## config.mk

```make
export PLATFORM = ihp-sg13g2
export DESIGN_NAME = kgp_prog_loader
export DESIGN_NICKNAME = d
export VERILOG_FILES = /design/src/rtl/kgp_prog_loader.sv
export SDC_FILE = /design/constraint.sdc
export NUM_CORES = 1
export LEC_CHECK = 0
export BUFFER_PORTS_ARGS = -buffer_cell sg13g2_buf_1
export CORE_MARGIN = 17
export CORE_UTILIZATION = 40
export CTS_CLUSTER_DIAMETER = 150
export DETAILED_ROUTE_END_ITERATION = 6
export PLACE_DENSITY = 0.57
export SLEW_MARGIN = 15
export SYNTH_ARGS = -nofsm -noshare
export SYNTH_HDL_FRONTEND = slang
export SYNTH_SLANG_ARGS = --single-unit
```

## constraint.sdc

```tcl
create_clock -name clk -period 6.1 [get_ports clk]
set_clock_uncertainty 0.05 [all_clocks]
set_input_delay 0.61 -clock clk [delete_from_list [all_inputs] [get_ports clk]]
set_output_delay 0.61 -clock clk [all_outputs]
set_load 0.03 [all_outputs]
```

## src/rtl/kgp_prog_loader.sv

```systemverilog
// KGP-RISC program loader: assembles a big-endian byte stream into 32-bit
// instruction words, screens opcodes and writes legal words to imem from 0.
module kgp_prog_loader #(
  parameter int unsigned ADDR_W     = 10,
  parameter int unsigned DEPTH      = 1024,
  parameter logic [31:0] END_WORD   = 32'hFFFFFFFF,
  parameter logic [4:0]  MAX_OPCODE = 5'b00101
) (
  input  logic              clk,
  input  logic              rst,
  input  logic              start,
  input  logic              in_valid,
  input  logic [7:0]        in_data,
  output logic              in_ready,
  output logic              imem_we,
  output logic [ADDR_W-1:0] imem_addr,
  output logic [31:0]       imem_wdata,
  output logic              busy,
  output logic              done,
  output logic [1:0]        err,
  output logic [ADDR_W:0]   word_count
);

  typedef enum logic [2:0] {
    S_IDLE, S_RECV, S_WRITE, S_DONE, S_ERR
  } state_t;

  localparam logic [ADDR_W:0] DEPTH_C = (ADDR_W+1)'(DEPTH);
  localparam logic [1:0]      ERR_NONE = 2'b00;
  localparam logic [1:0]      ERR_OPC  = 2'b01;
  localparam logic [1:0]      ERR_OVF  = 2'b10;

  state_t      state;
  logic [1:0]  bidx;
  // Only the first three bytes need storing; the fourth is used straight off the bus.
  logic [23:0] asm_q;
  logic [31:0] word;
  logic        accept;

  assign word   = {asm_q, in_data};
  assign accept = (state == S_RECV) && in_valid && in_ready;

  always_ff @(posedge clk or posedge rst) begin
    if (rst) begin
      state      <= S_IDLE;
      in_ready   <= 1'b0;
      imem_we    <= 1'b0;
      imem_addr  <= '0;
      imem_wdata <= '0;
      busy       <= 1'b0;
      done       <= 1'b0;
      err        <= ERR_NONE;
      word_count <= '0;
      bidx       <= '0;
      asm_q      <= '0;
    end else begin
      case (state)
        S_IDLE, S_DONE, S_ERR: begin
          if (start) begin
            state      <= S_RECV;
            in_ready   <= 1'b1;
            busy       <= 1'b1;
            done       <= 1'b0;
            err        <= ERR_NONE;
            word_count <= '0;
            imem_addr  <= '0;
            bidx       <= '0;
          end
        end
        S_RECV: begin
          if (accept) begin
            case (bidx)
              2'd0: asm_q[23:16] <= in_data;
              2'd1: asm_q[15:8]  <= in_data;
              2'd2: asm_q[7:0]   <= in_data;
              default: ;
            endcase
            bidx <= bidx + 2'd1;
            if (bidx == 2'd3) begin
              in_ready <= 1'b0;
              if (word == END_WORD) begin
                state <= S_DONE;
                done  <= 1'b1;
                busy  <= 1'b0;
              end else if (word[31:27] > MAX_OPCODE) begin
                state <= S_ERR;
                err   <= ERR_OPC;
                busy  <= 1'b0;
              end else if (word_count == DEPTH_C) begin
                state <= S_ERR;
                err   <= ERR_OVF;
                busy  <= 1'b0;
              end else begin
                state      <= S_WRITE;
                imem_we    <= 1'b1;
                imem_wdata <= word;
                imem_addr  <= word_count[ADDR_W-1:0];
              end
            end
          end
        end
        S_WRITE: begin
          state      <= S_RECV;
          imem_we    <= 1'b0;
          in_ready   <= 1'b1;
          word_count <= word_count + 1'b1;
          bidx       <= '0;
        end
        default: begin
          state    <= S_IDLE;
          in_ready <= 1'b0;
          imem_we  <= 1'b0;
          busy     <= 1'b0;
        end
      endcase
    end
  end

endmodule

```

* Word-level counts from Yosys, hierarchy flattened
Index checks and enable logic that the tools add are counted.
Storage, ports and cells: register bits after elaboration 88, output and inout port bits 59, logic and storage cells 105
Operators by class: add/subtract/negate cells 2, $lt $le $gt $ge 1, equal/unequal tests 18, muxes and demuxes 46, bitwise logic cells 5, reductions and logical operators 20
Operator list (number):
- 10-bit two-way mux | 6
- 32-bit == test (second input constant) | 1
- 11-bit one-hot mux with 2 select lines | 1
- 10-bit one-hot mux with 2 select lines | 1
- 3-bit two-way mux | 6
- 6-bit AND reduction | 3
- 1-bit two-way mux | 17
- 3-bit AND reduction | 5
- 2-bit two-way mux | 7
- 11-bit by 1-bit adder with 11-bit output (second input constant) | 1
- 11-bit == test (second input constant) | 1
- 11-bit two-way mux | 1
- 2-bit inequality test (second input constant) | 5
- 5-bit AND reduction | 2
- 3-bit one-hot mux with 3 select lines | 1
- 7-bit AND reduction | 1
- 3-bit by 2-bit == test with 1-bit output (second input constant) | 2
- 1-bit one-hot mux with 3 select lines | 2
- 2-bit one-hot mux with 3 select lines | 1
- 5-bit by 3-bit greater-than comparator with 1-bit output (second input constant) | 1
- 1-bit inverter | 5
- 2-bit == test (second input constant) | 2
- 2-bit by 1-bit inequality test with 1-bit output (second input constant) | 2
- 4-bit by 1-bit inequality test with 1-bit output (second input constant) | 1
- other kinds (14) | 17

* Depth between registers and ports, before layout
Gate-level depths: netlist of run 1.
word-level depth 7, gate-level depth with buffers 8, gate-level depth less buffers 5

* Worst setup path before layout of run 1
Ideal clock, no wire load.
kind input-to-reg, start in in_valid, end reg imem_wdata[0], setup time 0.122 ns, arrival time 1.442 ns, data required time 5.928 ns, path slack 4.486 ns, stages 6, path buffers 2, cell sequence nand4_1 > nor3_2 > and3_1 > buf_8 > buf_16 > mux2_1
Between the ends: word-level cells in the longest chain between the ends 3
RTL lines:
- from (decl) | line 12 | input logic in_valid,
- 1-bit logical AND (2 in a row) | line 41 | assign accept = (state == S_RECV) && in_valid && in_ready;
- 6-bit AND reduction (no source line)
- to (signal assigned) | line 96 | imem_wdata <= word;
- to (decl) | line 17 | output logic [31:0] imem_wdata,
No other way between the ends. A chain may end at the register's enable or synchronous reset.

* Final worst setup path of run 1
start in in_valid, end reg imem_wdata[22]
The elaborated chain is that of the path after synthesis.

==> key figures, run 1 <==
Layout
  • Share of cells above drive strength 1: 5.56%
  • Footprint of the multi-input gates: 2420 sq um
  • Reg area: 4310 sq um
  • Fill cell count: 1016
  • Diode count: 0
  • Number of nets in the layout: 438
  • Area growth, synth to finish: 12.4%

CTS
  • Total setup buffers inserted after CTS: 0
  • Clock-pin slew on the worst setup and hold paths: 0.04 ns
  • H-tree depth: 4
  • CTS tree: done
  • CTS Hold Bufs: 0
  • Post-CTS sizing: 0
  • Total CTS buffers: 17
  • CTS root buffer: buf_4
  • Clk buf depth: 2
  • Worst skew pair latency: 0.34 ns
  • Clock Sink Count: 88

Yosys
  • Distinct cell type count after synthesis: 33
  • Cell Area, Synth: 7080 sq um
  • Synthesized instance count: 323
  • Area contributors post-synth: dfrbpq_1 (61%), mux2_1 (14%), o21ai_1 (4.5%), nand2_1 (2.3%), buf_16 (1.9%)
  • Primary FF master, synth: dfrbpq_1
  • Post-synth top area share: 60.9%
  • Avg Inst Size Synth: 21.9 sq um
  • Post-synth top area cell: dfrbpq_1
  • Ys Warns: 1
  • Seq/Total Area, Yosys: 60.9%
  • Yosys reg bits: 88
  • Synthesized Nets: 335

GRT
  • First-pass GRT wire length: 19900 um
  • Largest net degree at the start of global routing: 17
  • Number of global-route vias before repair: 2923
  • Initial antenna violation count: 0
  • Grt total ovfl: 0
  • GRT Total Usage: 6.32%

Routing
  • Post-route DRC: 0
  • Metal3 Wirelength: 5920 um
  • Via-per-instance ratio: 6.13
  • DR WL Metal4: 150 um
  • Via count: 2646
  • Final Routed Wirelength: 12400 um
  • Drt wl/cell: 28.7 um
  • Antenna Nets Post-Route: 0
  • Initial DRC Count: 145
  • Metal2 wire length: 6340 um
  • 1st-pass router iterations: 4

Worst setup path
  • Worst-path fanout max: 8
  • Reg-to-reg critical path endpoint: imem_wdata[22]
  • CP required: 6.27 ns
  • Data arrival, critical path: 2.46 ns
  • R2R depth: 8
  • Critical R2R Launch: bidx[1]
  • Reg-to-reg slack, setup: 3.90 ns
  • Crit path kind: input pin to flop
  • Crit. End Element: flop
  • Startpoint types: input pin

STA
  • Final TNS setup: 0 ns
  • Final worst slack: 3.80 ns
  • Least-Margin Pin Slew: 0.389 ns
  • RSZ-0062 raised after global routing: false
  • Fin crit share: 37.6%
  • Max-fanout violation count: 1
  • Period minus WS final: 2.30 ns
  • Final Hold Vio Count: 0
  • Worst slew margin: 84.5%
  • Count of final setup violators: 0
  • Fmax: 436 MHz
  • Pins Over Slew Limit: 0

Worst hold path
  • Min-delay src: imem_wdata[30]
  • Worst min-delay path class: flop to flop
  • Min-Delay Endpoint: imem_wdata[30]
  • Worst Hold Path Cells: 1

Floorplan
  • Die Wd: 167 um
  • Starting Density: 41.6%
  • # rows: 34
  • Height of the die: 167 um
  • # IOs: 71
  • Die ar.: 27900 sq um
  • Tapcell count: 0
  • Core Footprint: 17000 sq um

Place
  • # port buffers: 70
  • Final weighted congestion in routability-driven placement: 0.468
  • Dpl ws: 3.44 ns
  • Post-DP HPWL: 9400 um

Power
  • Leakage: 600 nW
  • Pwr dens: 226 nW/um^2
  • Peak supply drop: 2.47 mV

Run status
  • Failing checks: fanout limit
  • Outcome: finished, violations left

Job
  • Max cap viols: 0
## cell type report
| cell class | count | area share (%) |
|---|---|---|
| Clock inverter | 8 | 0.547 |
| Inverter | 19 | 1.30 |
| Timing Repair Buffer | 94 | 8.58 |
| Multi-Input combinational cell | 206 | 30.5 |
| Sequential cell | 88 | 54.2 |
| Clock buffer | 17 | 4.93 |
## state kept, by name, indices dropped and copies added (netlist names)
register,cells
asm_q,24
done,1
err,2
word_count,11
in_ready,1
imem_addr,10
bidx,2
imem_we,1
imem_wdata,32
busy,1
state,3
## placed cells by master (no fill, tap or decap)
| cell | instances |
|---|---|
| nor4_1 | 3 |
| nand2b_2 | 1 |
| mux2_1 | 54 |
| or2_1 | 3 |
| nand4_1 | 12 |
| a21o_1 | 4 |
| nor3_1 | 7 |
| buf_4 | 1 |
| buf_8 | 16 |
| nand2_1 | 22 |
| and3_1 | 3 |
| buf_1 | 94 |
| a21oi_1 | 12 |
| nand3b_1 | 1 |
| mux2_2 | 2 |
| nand2b_1 | 8 |
| nand3_1 | 3 |
| nor3_2 | 1 |
| a21oi_2 | 1 |
| nor2b_1 | 7 |
| nand2_2 | 1 |
| dfrbpq_1 | 88 |
| nor2b_2 | 1 |
| inv_1 | 27 |
| or3_1 | 2 |
| and2_1 | 6 |
| a22oi_1 | 1 |
| a221oi_1 | 1 |
| and4_1 | 1 |
| nor2_1 | 13 |
| xor2_1 | 1 |
| o21ai_1 | 35 |
## per-stage QoR
| stage | utilization [%] | hold WS, ns | cells | power (mW) | area, sq um |
|---|---|---|---|---|---|
| 2_1_floorplan | - | 0.254 | 323 | 1.36 | 7080 |
| 3_3_place_gp | 44.2 | 0.214 | 407 | 1.46 | 7520 |
| 3_5_place_dp | 44.2 | 0.217 | 407 | 1.46 | 7520 |
| 4_1_cts | 46.7 | 0.227 | 432 | 1.81 | 7950 |
| 5_1_grt | 46.7 | 0.238 | 432 | 1.88 | 7950 |
| 6_report | 46.7 | 0.223 | 432 | 1.79 | 7950 |
## worst max path at each step
stage / slack (ns) / start / endpoint
floorplan: 3.71 / rst / asm_q[0]
global placement: 3.52 / in_valid / imem_wdata[1]
detailed placement: 3.44 / in_valid / imem_wdata[22]
CTS: 3.79 / in_valid / imem_wdata[22]
global route: 3.59 / in_valid / imem_wdata[22]
finish: 3.80 / in_valid / imem_wdata[22]
## logic make-up (layout without fill, tap and decap cells)
logic type                count (synthesis)  after routing  share of synthesized area [%]
xor gates and xnor gates                  1              1                          0.205
muxes                                    56             56                           14.4
and+or+nand+nor                          95             95                           12.3
buffers and inverters                    29            138                           4.87
DFF                                      88             88                           60.9
AOI/OAI and AO/OA                        54             54                           7.31
## Yosys cell counts (2+ instances only)
library cell   n
buf_2          3
buf_8          3
a21o_1         4
nor4_1         3
inv_1         19
nor3_1         7
and2_1         6
dfrbpq_1      88
a21oi_1       12
nand2b_1       8
nor2_1        13
mux2_1        54
mux2_2         2
nand4_1       12
and3_1         3
nor2b_1        7
nand2_1       22
nand3_1        3
buf_16         3
or3_1          2
or2_1          3
o21ai_1       35
## critical path, stage by stage
cell and delay, ns:
buf_1 0.06, nand4_1 0.22, nor3_2 0.21, and3_1 0.25, buf_1 0.23, buf_1 0.24
buf_1 0.18, buf_1 0.24, mux2_1 0.22
## per-layer routing
metal | global-route usage, % | vias to the layer above | share of wire [%]
Metal5 | 0 | - | 0
Metal4 | 0 | 0 | 1.2
Metal3 | 10.6 | 20 | 48
Metal2 | 15.2 | 1212 | 51
Metal1 | - | 1414 | -
## power breakdown
part / switching [mW] / internal, mW
combinational: 0.212 / 0.155
sequential: 0.0729 / 1.01
clock: 0.146 / 0.202
total: 0.430 / 1.36
No activity file was read; power rests on OpenSTA's default activity.
==> run 2: changes to the inputs <==
PLACE_DENSITY = 0.6   (was 0.57)
clock period = 2.1 ns   (was 6.1 ns; I/O delays follow)
==> run 2 against run 1 <==
Sequential share of layout area decreased by 0.26 points; largest power group unchanged; sequential power grew to 2.9 times the previous value; critical endpoint is now imem_addr[1]; register-to-register slack got worse by 3.4 ns; largest cell class unchanged; sequential cell count is the same; the run still ends with fanout limit unresolved; core utilization increased by 0.22 points; total power grew to 2.9 times the previous value; clock-buffer cell count did not move; clock power rose to 2.9 times the previous value; global-route usage is 0.056 points higher; combinational power rose to 2.9 times the previous value.
==> key figures, run 2 (synthesized netlist as in run 1, its figures left out) <==
GRT
  • Number of global-route vias before repair: 2875
  • Grt total ovfl: 0
  • Largest net degree at the start of global routing: 17
  • First-pass GRT wire length: 19900 um
  • GRT Total Usage: 6.38%
  • Initial antenna violation count: 0

Layout
  • Area growth, synth to finish: 12.9%
  • Number of nets in the layout: 443
  • Max reg flops: 32
  • Fill cell count: 996
  • Biggest register: imem_wdata
  • Top flop regs: imem_wdata (32), asm_q (24), word_count (11)
  • Commonest non-fill, non-tap cell in the layout: buf_1
  • Commonest cells after routing, fill and taps aside: buf_1 (98), dfrbpq_1 (88), mux2_1 (54)
  • Diode count: 0
  • Finished Core Util: 46.9%
  • Share of cells above drive strength 1: 5.72%

Routing
  • Via count: 2646
  • Antenna Nets Post-Route: 0
  • DR WL Metal4: 130 um
  • Metal2 wire length: 6620 um
  • Via-per-instance ratio: 6.05
  • Final Routed Wirelength: 12500 um
  • Drt wl/cell: 28.6 um
  • Metal3 Wirelength: 5770 um
  • 1st-pass router iterations: 4
  • Initial DRC Count: 120
  • Post-route DRC: 0

Floorplan
  • # rows: 34
  • Die ar.: 27900 sq um
  • # IOs: 71
  • Tapcell count: 0
  • Core Footprint: 17000 sq um
  • Height of the die: 167 um
  • Starting Density: 41.6%
  • Die Wd: 167 um

STA
  • Final TNS setup: 0 ns
  • Fmax: 607 MHz
  • Min Hold Slack: 0.106 ns
  • Pins Over Slew Limit: 0
  • Final Hold Vio Count: 0
  • Fin crit share: 78.5%
  • Worst slew margin: 85.3%
  • Period minus WS final: 1.65 ns
  • Max-fanout violation count: 1
  • Least-Margin Pin Slew: 0.368 ns
  • RSZ-0062 raised after global routing: false
  • Count of final setup violators: 0

CTS
  • CTS tree: done
  • Clock Sink Count: 88
  • Total setup buffers inserted after CTS: 0
  • Clock-pin slew on the worst setup and hold paths: 0.04 ns
  • Clk buf depth: 2
  • H-tree depth: 4
  • CTS Hold Bufs: 0
  • Total CTS buffers: 17
  • Worst skew pair latency: 0.33 ns
  • Post-CTS sizing: 0
  • CTS root buffer: buf_4

Power
  • Leakage: 603 nW
  • Pwr dens: 653 nW/um^2
  • Peak supply drop: 11.5 mV

Place
  • Post-DP HPWL: 9460 um
  • Final weighted congestion in routability-driven placement: 0.480
  • # port buffers: 70

Worst setup path
  • Startpoint types: flop
  • CP required: 2.24 ns
  • Crit. End Element: flop
  • Worst-path fanout max: 8
  • Data arrival, critical path: 1.79 ns
  • Crit path kind: flop to flop

Worst hold path
  • Worst min-delay path class: input pin to flop

Run status
  • Outcome: finished, violations left
  • Failing checks: fanout limit

Job
  • Max cap viols: 0
==> run 2: path summary, 6_finish.rpt <==
kind	start	to	slack, ns	cells past startpoint
max in group asynchronous	rst	state[1]	1.30	4
setup / recovery	bidx[1]	imem_addr[1]	0.45	7
setup reg to reg	bidx[1]	imem_addr[1]	0.45	7
hold / removal	in_data[5]	asm_q[21]	0.11	2
hold reg to reg	imem_wdata[30]	imem_wdata[30]	0.23	1
min in group asynchronous	rst	asm_q[1]	0.17	2
==> run 2: through the flow <==
step	worst slack, ns	area (sq um)	power (mW)	instances
3_3_place_gp	0.487	7560	4.23	412
4_1_cts	0.467	7990	5.27	437
5_1_grt	0.297	7990	5.47	437
6_report	0.451	7990	5.22	437
2_1_floorplan	0.111	7080	3.94	323
3_5_place_dp	0.426	7560	4.24	412
==> run 2: where the power goes <==
part | switching (mW) | total [mW] | internal, mW
clock | 0.430 | 1.02 | 0.585
combinational | 0.613 | 1.06 | 0.450
sequential | 0.214 | 3.14 | 2.93
==> run 2: routing by layer <==
layer	vias up	global-route usage (%)	share of wire, %
Metal4	0	0.0816	1.0
Metal5	-	0	0
Metal2	1191	15.8	53
Metal3	27	10.3	46
Metal1	1428	-	-
==> run 2: layout make-up <==
class                   count  area (sq um)  area share (%)
repair buffers             99           720            9.01
inverters                  19           103            1.29
clock inverters             8          43.5           0.545
multi-input cells         206          2420            30.3
flip-flops and latches     88          4310            53.9
clock buffers              17           392            4.90
==> run 2: critical path: stages (launching register included) <==
cell,delay (ns)
dfrbpq_1,0.21
nand4_1,0.26
nor3_2,0.21
and3_1,0.31
buf_1,0.19
buf_1,0.16
nand2_1,0.07
o21ai_1,0.05
==> run 3: changes to the inputs <==
ABC_AREA = 1   (was unset)
clock period = 1.4 ns   (was 2.1 ns; I/O delays follow)
==> run 3 against run 2 <==
The flow still finishes with violations (fanout limit); worst setup slack lost 0.33 ns; total power is 44% higher; via count increased by 12%; register-to-register slack got worse by 0.33 ns; wire length about the same; combinational power grew 47%; final cell count is 19% higher; cell area increased by 2.5%.
==> key figures, run 3 <==
Floorplan
  • Height of the die: 166 um
  • Die Wd: 166 um
  • # IOs: 71
  • Tapcell count: 0
  • Core Footprint: 17000 sq um
  • Starting Density: 41.3%
  • Die ar.: 27700 sq um
  • # rows: 34

Power
  • Peak supply drop: 12.5 mV
  • Tot Pwr: 7.53 mW
  • Pwr dens: 919 nW/um^2
  • Leakage: 585 nW

Yosys
  • Largest family of logic cells by synthesized area: simple AND/OR/NAND/NOR gates
  • Count leader, synth: nand2_1
  • Distinct cell type count after synthesis: 24
  • Ys Warns: 1
  • Post-synth top area cell: dfrbpq_1
  • Primary FF master, synth: dfrbpq_1
  • Simple-gate share of the synthesized area: 18.9%
  • Cell Area, Synth: 7000 sq um
  • XOR/XNOR share of the synthesized area: 0.207%
  • Mux contribution to synthesized area: 5.70%
  • Top post-synthesis cells by count: nand2_1 (93), dfrbpq_1 (88), nor2_1 (42), o21ai_1 (41), inv_1 (33)
  • Avg Inst Size Synth: 17.9 sq um
  • Yosys reg bits: 88
  • Synthesized instance count: 392
  • Area contributors post-synth: dfrbpq_1 (62%), nand2_1 (9.6%), mux2_1 (5.7%), o21ai_1 (5.3%), nor2_1 (4.4%)
  • Synthesized Nets: 404
  • Seq/Total Area, Yosys: 61.6%
  • Compound-cell area share of the yosys netlist: 8.19%
  • Post-synth top area share: 61.6%

GRT
  • Grt total ovfl: 0
  • Initial antenna violation count: 0
  • Largest net degree at the start of global routing: 17
  • GRT Total Usage: 6.58%
  • Number of global-route vias before repair: 3172
  • First-pass GRT wire length: 20700 um

Routing
  • Post-route DRC: 0
  • Drt wl/cell: 24.1 um
  • Via-per-instance ratio: 5.70
  • 1st-pass router iterations: 4
  • Antenna Nets Post-Route: 0
  • Via count: 2963
  • Metal2 wire length: 6560 um
  • DR WL Metal4: 238 um
  • Metal3 Wirelength: 5730 um
  • Top layer in use: Metal4
  • Final Routed Wirelength: 12500 um
  • Initial DRC Count: 187

Layout
  • Max reg flops: 32
  • Commonest cells after routing, fill and taps aside: buf_1 (104), nand2_1 (93), dfrbpq_1 (87)
  • Footprint of the multi-input gates: 2330 sq um
  • Area growth, synth to finish: 17.0%
  • Top flop regs: imem_wdata (32), asm_q (24), word_count (11)
  • Number of nets in the layout: 526
  • Final Non-Filler Cells: 520
  • Share of cells above drive strength 1: 8.65%
  • Finished Core Util: 48.3%
  • Biggest register: imem_wdata
  • Commonest non-fill, non-tap cell in the layout: buf_1
  • Fill cell count: 1003
  • Diode count: 0
  • Reg area: 4310 sq um

CTS
  • Worst skew pair latency: 0.33 ns
  • Clock Sink Count: 88
  • CTS tree: done
  • Clock-pin slew on the worst setup and hold paths: 0.04 ns
  • Total CTS buffers: 17
  • Clk buf depth: 2
  • H-tree depth: 4
  • CTS root buffer: buf_4

STA
  • Fin crit share: 91.7%
  • Min Hold Slack: 0.0353 ns
  • Fmax: 779 MHz
  • Final Hold Vio Count: 0
  • RSZ-0062 raised after global routing: true
  • Count of final setup violators: 0
  • Pins Over Slew Limit: 0
  • Period minus WS final: 1.28 ns
  • Worst slew margin: 90.0%
  • Max-fanout violation count: 1
  • Least-Margin Pin Slew: 0.250 ns

Worst setup path
  • CP required: 1.56 ns
  • Crit path kind: flop to flop
  • Data arrival, critical path: 1.45 ns
  • Startpoint types: flop
  • Crit. End Element: flop
  • Worst-path fanout max: 6

Place
  • Final weighted congestion in routability-driven placement: 0.478
  • # port buffers: 70
  • Post-DP HPWL: 9770 um
  • Cell count after placement: 490

Worst hold path
  • Worst min-delay path class: input pin to flop

Run status
  • Outcome: finished, violations left
  • Failing checks: fanout limit

Job
  • Max cap viols: 0
## run 3: path summary, 6_finish.rpt
path                                startpoint        endpoint  slack, ns  cells after the start
worst min-delay path                in_data[0]       asm_q[16]       0.04                      3
worst max register to register        state[0]  imem_wdata[18]       0.12                      9
max in group asynchronous                  rst       asm_q[17]       0.84                      4
worst min register to register  imem_wdata[31]  imem_wdata[31]       0.23                      1
min in group asynchronous                  rst       asm_q[23]       0.14                      3
worst max-delay path                  state[0]  imem_wdata[18]       0.12                      9
## run 3: timing repair
action,in CTS,in global routing
gates resized for setup,0,12
hold buffers,0,0
setup buffers,0,5
setup endpoints to repair,0,40
## run 3: where the power goes
part | total, mW | switching [mW] | internal [mW]
logic | 1.56 | 1.04 | 0.524
registers | 4.45 | 0.246 | 4.21
clock network | 1.52 | 0.639 | 0.878
## run 3: cell families (layout without fill, tap and decap cells)
| family | Yosys count | after routing |
|---|---|---|
| flip-flops | 88 | 88 |
| multiplexers | 22 | 22 |
| AND/OR/NAND/NOR | 170 | 170 |
| buffers and inverters | 49 | 177 |
| XOR/XNOR | 1 | 1 |
| AO/OA/AOI/OAI | 62 | 62 |
## run 3: critical path, cell delays in order (launching register included)
cell and delay (ns):
dfrbpq_1 0.22, nand2_2 0.09, nor2_2 0.07, inv_2 0.05
nor2_2 0.10, inv_1 0.08, nor2_2 0.06, nand2_2 0.14
buf_2 0.16, mux2_1 0.14
## run 3: metal layers
layer / up-vias / GRT usage, %
Metal5: - / 0
Metal4: 0 / 0.0985
Metal3: 40 / 10.8
Metal2: 1340 / 16.0
Metal1: 1583 / -
## run 3: metrics by stage
stage,cell area (sq um),setup WS [ns],setup TNS [ns]
after floorplan,7000,0.205,0
after global placement,7670,0.0945,0
after detailed placement,7670,0.0787,0
after CTS,8100,0.0639,0
after global routing,8190,-0.00744,-0.0161
final,8190,0.117,0
## run 3: layout make-up
| cell class | instances | area share, % |
|---|---|---|
| Clock inverter | 8 | 0.532 |
| Timing Repair Buffer | 117 | 11.2 |
| Multi-Input combinational cell | 255 | 28.4 |
| Sequential cell | 88 | 52.6 |
| Inverter | 35 | 2.39 |
| Clock buffer | 17 | 4.78 |
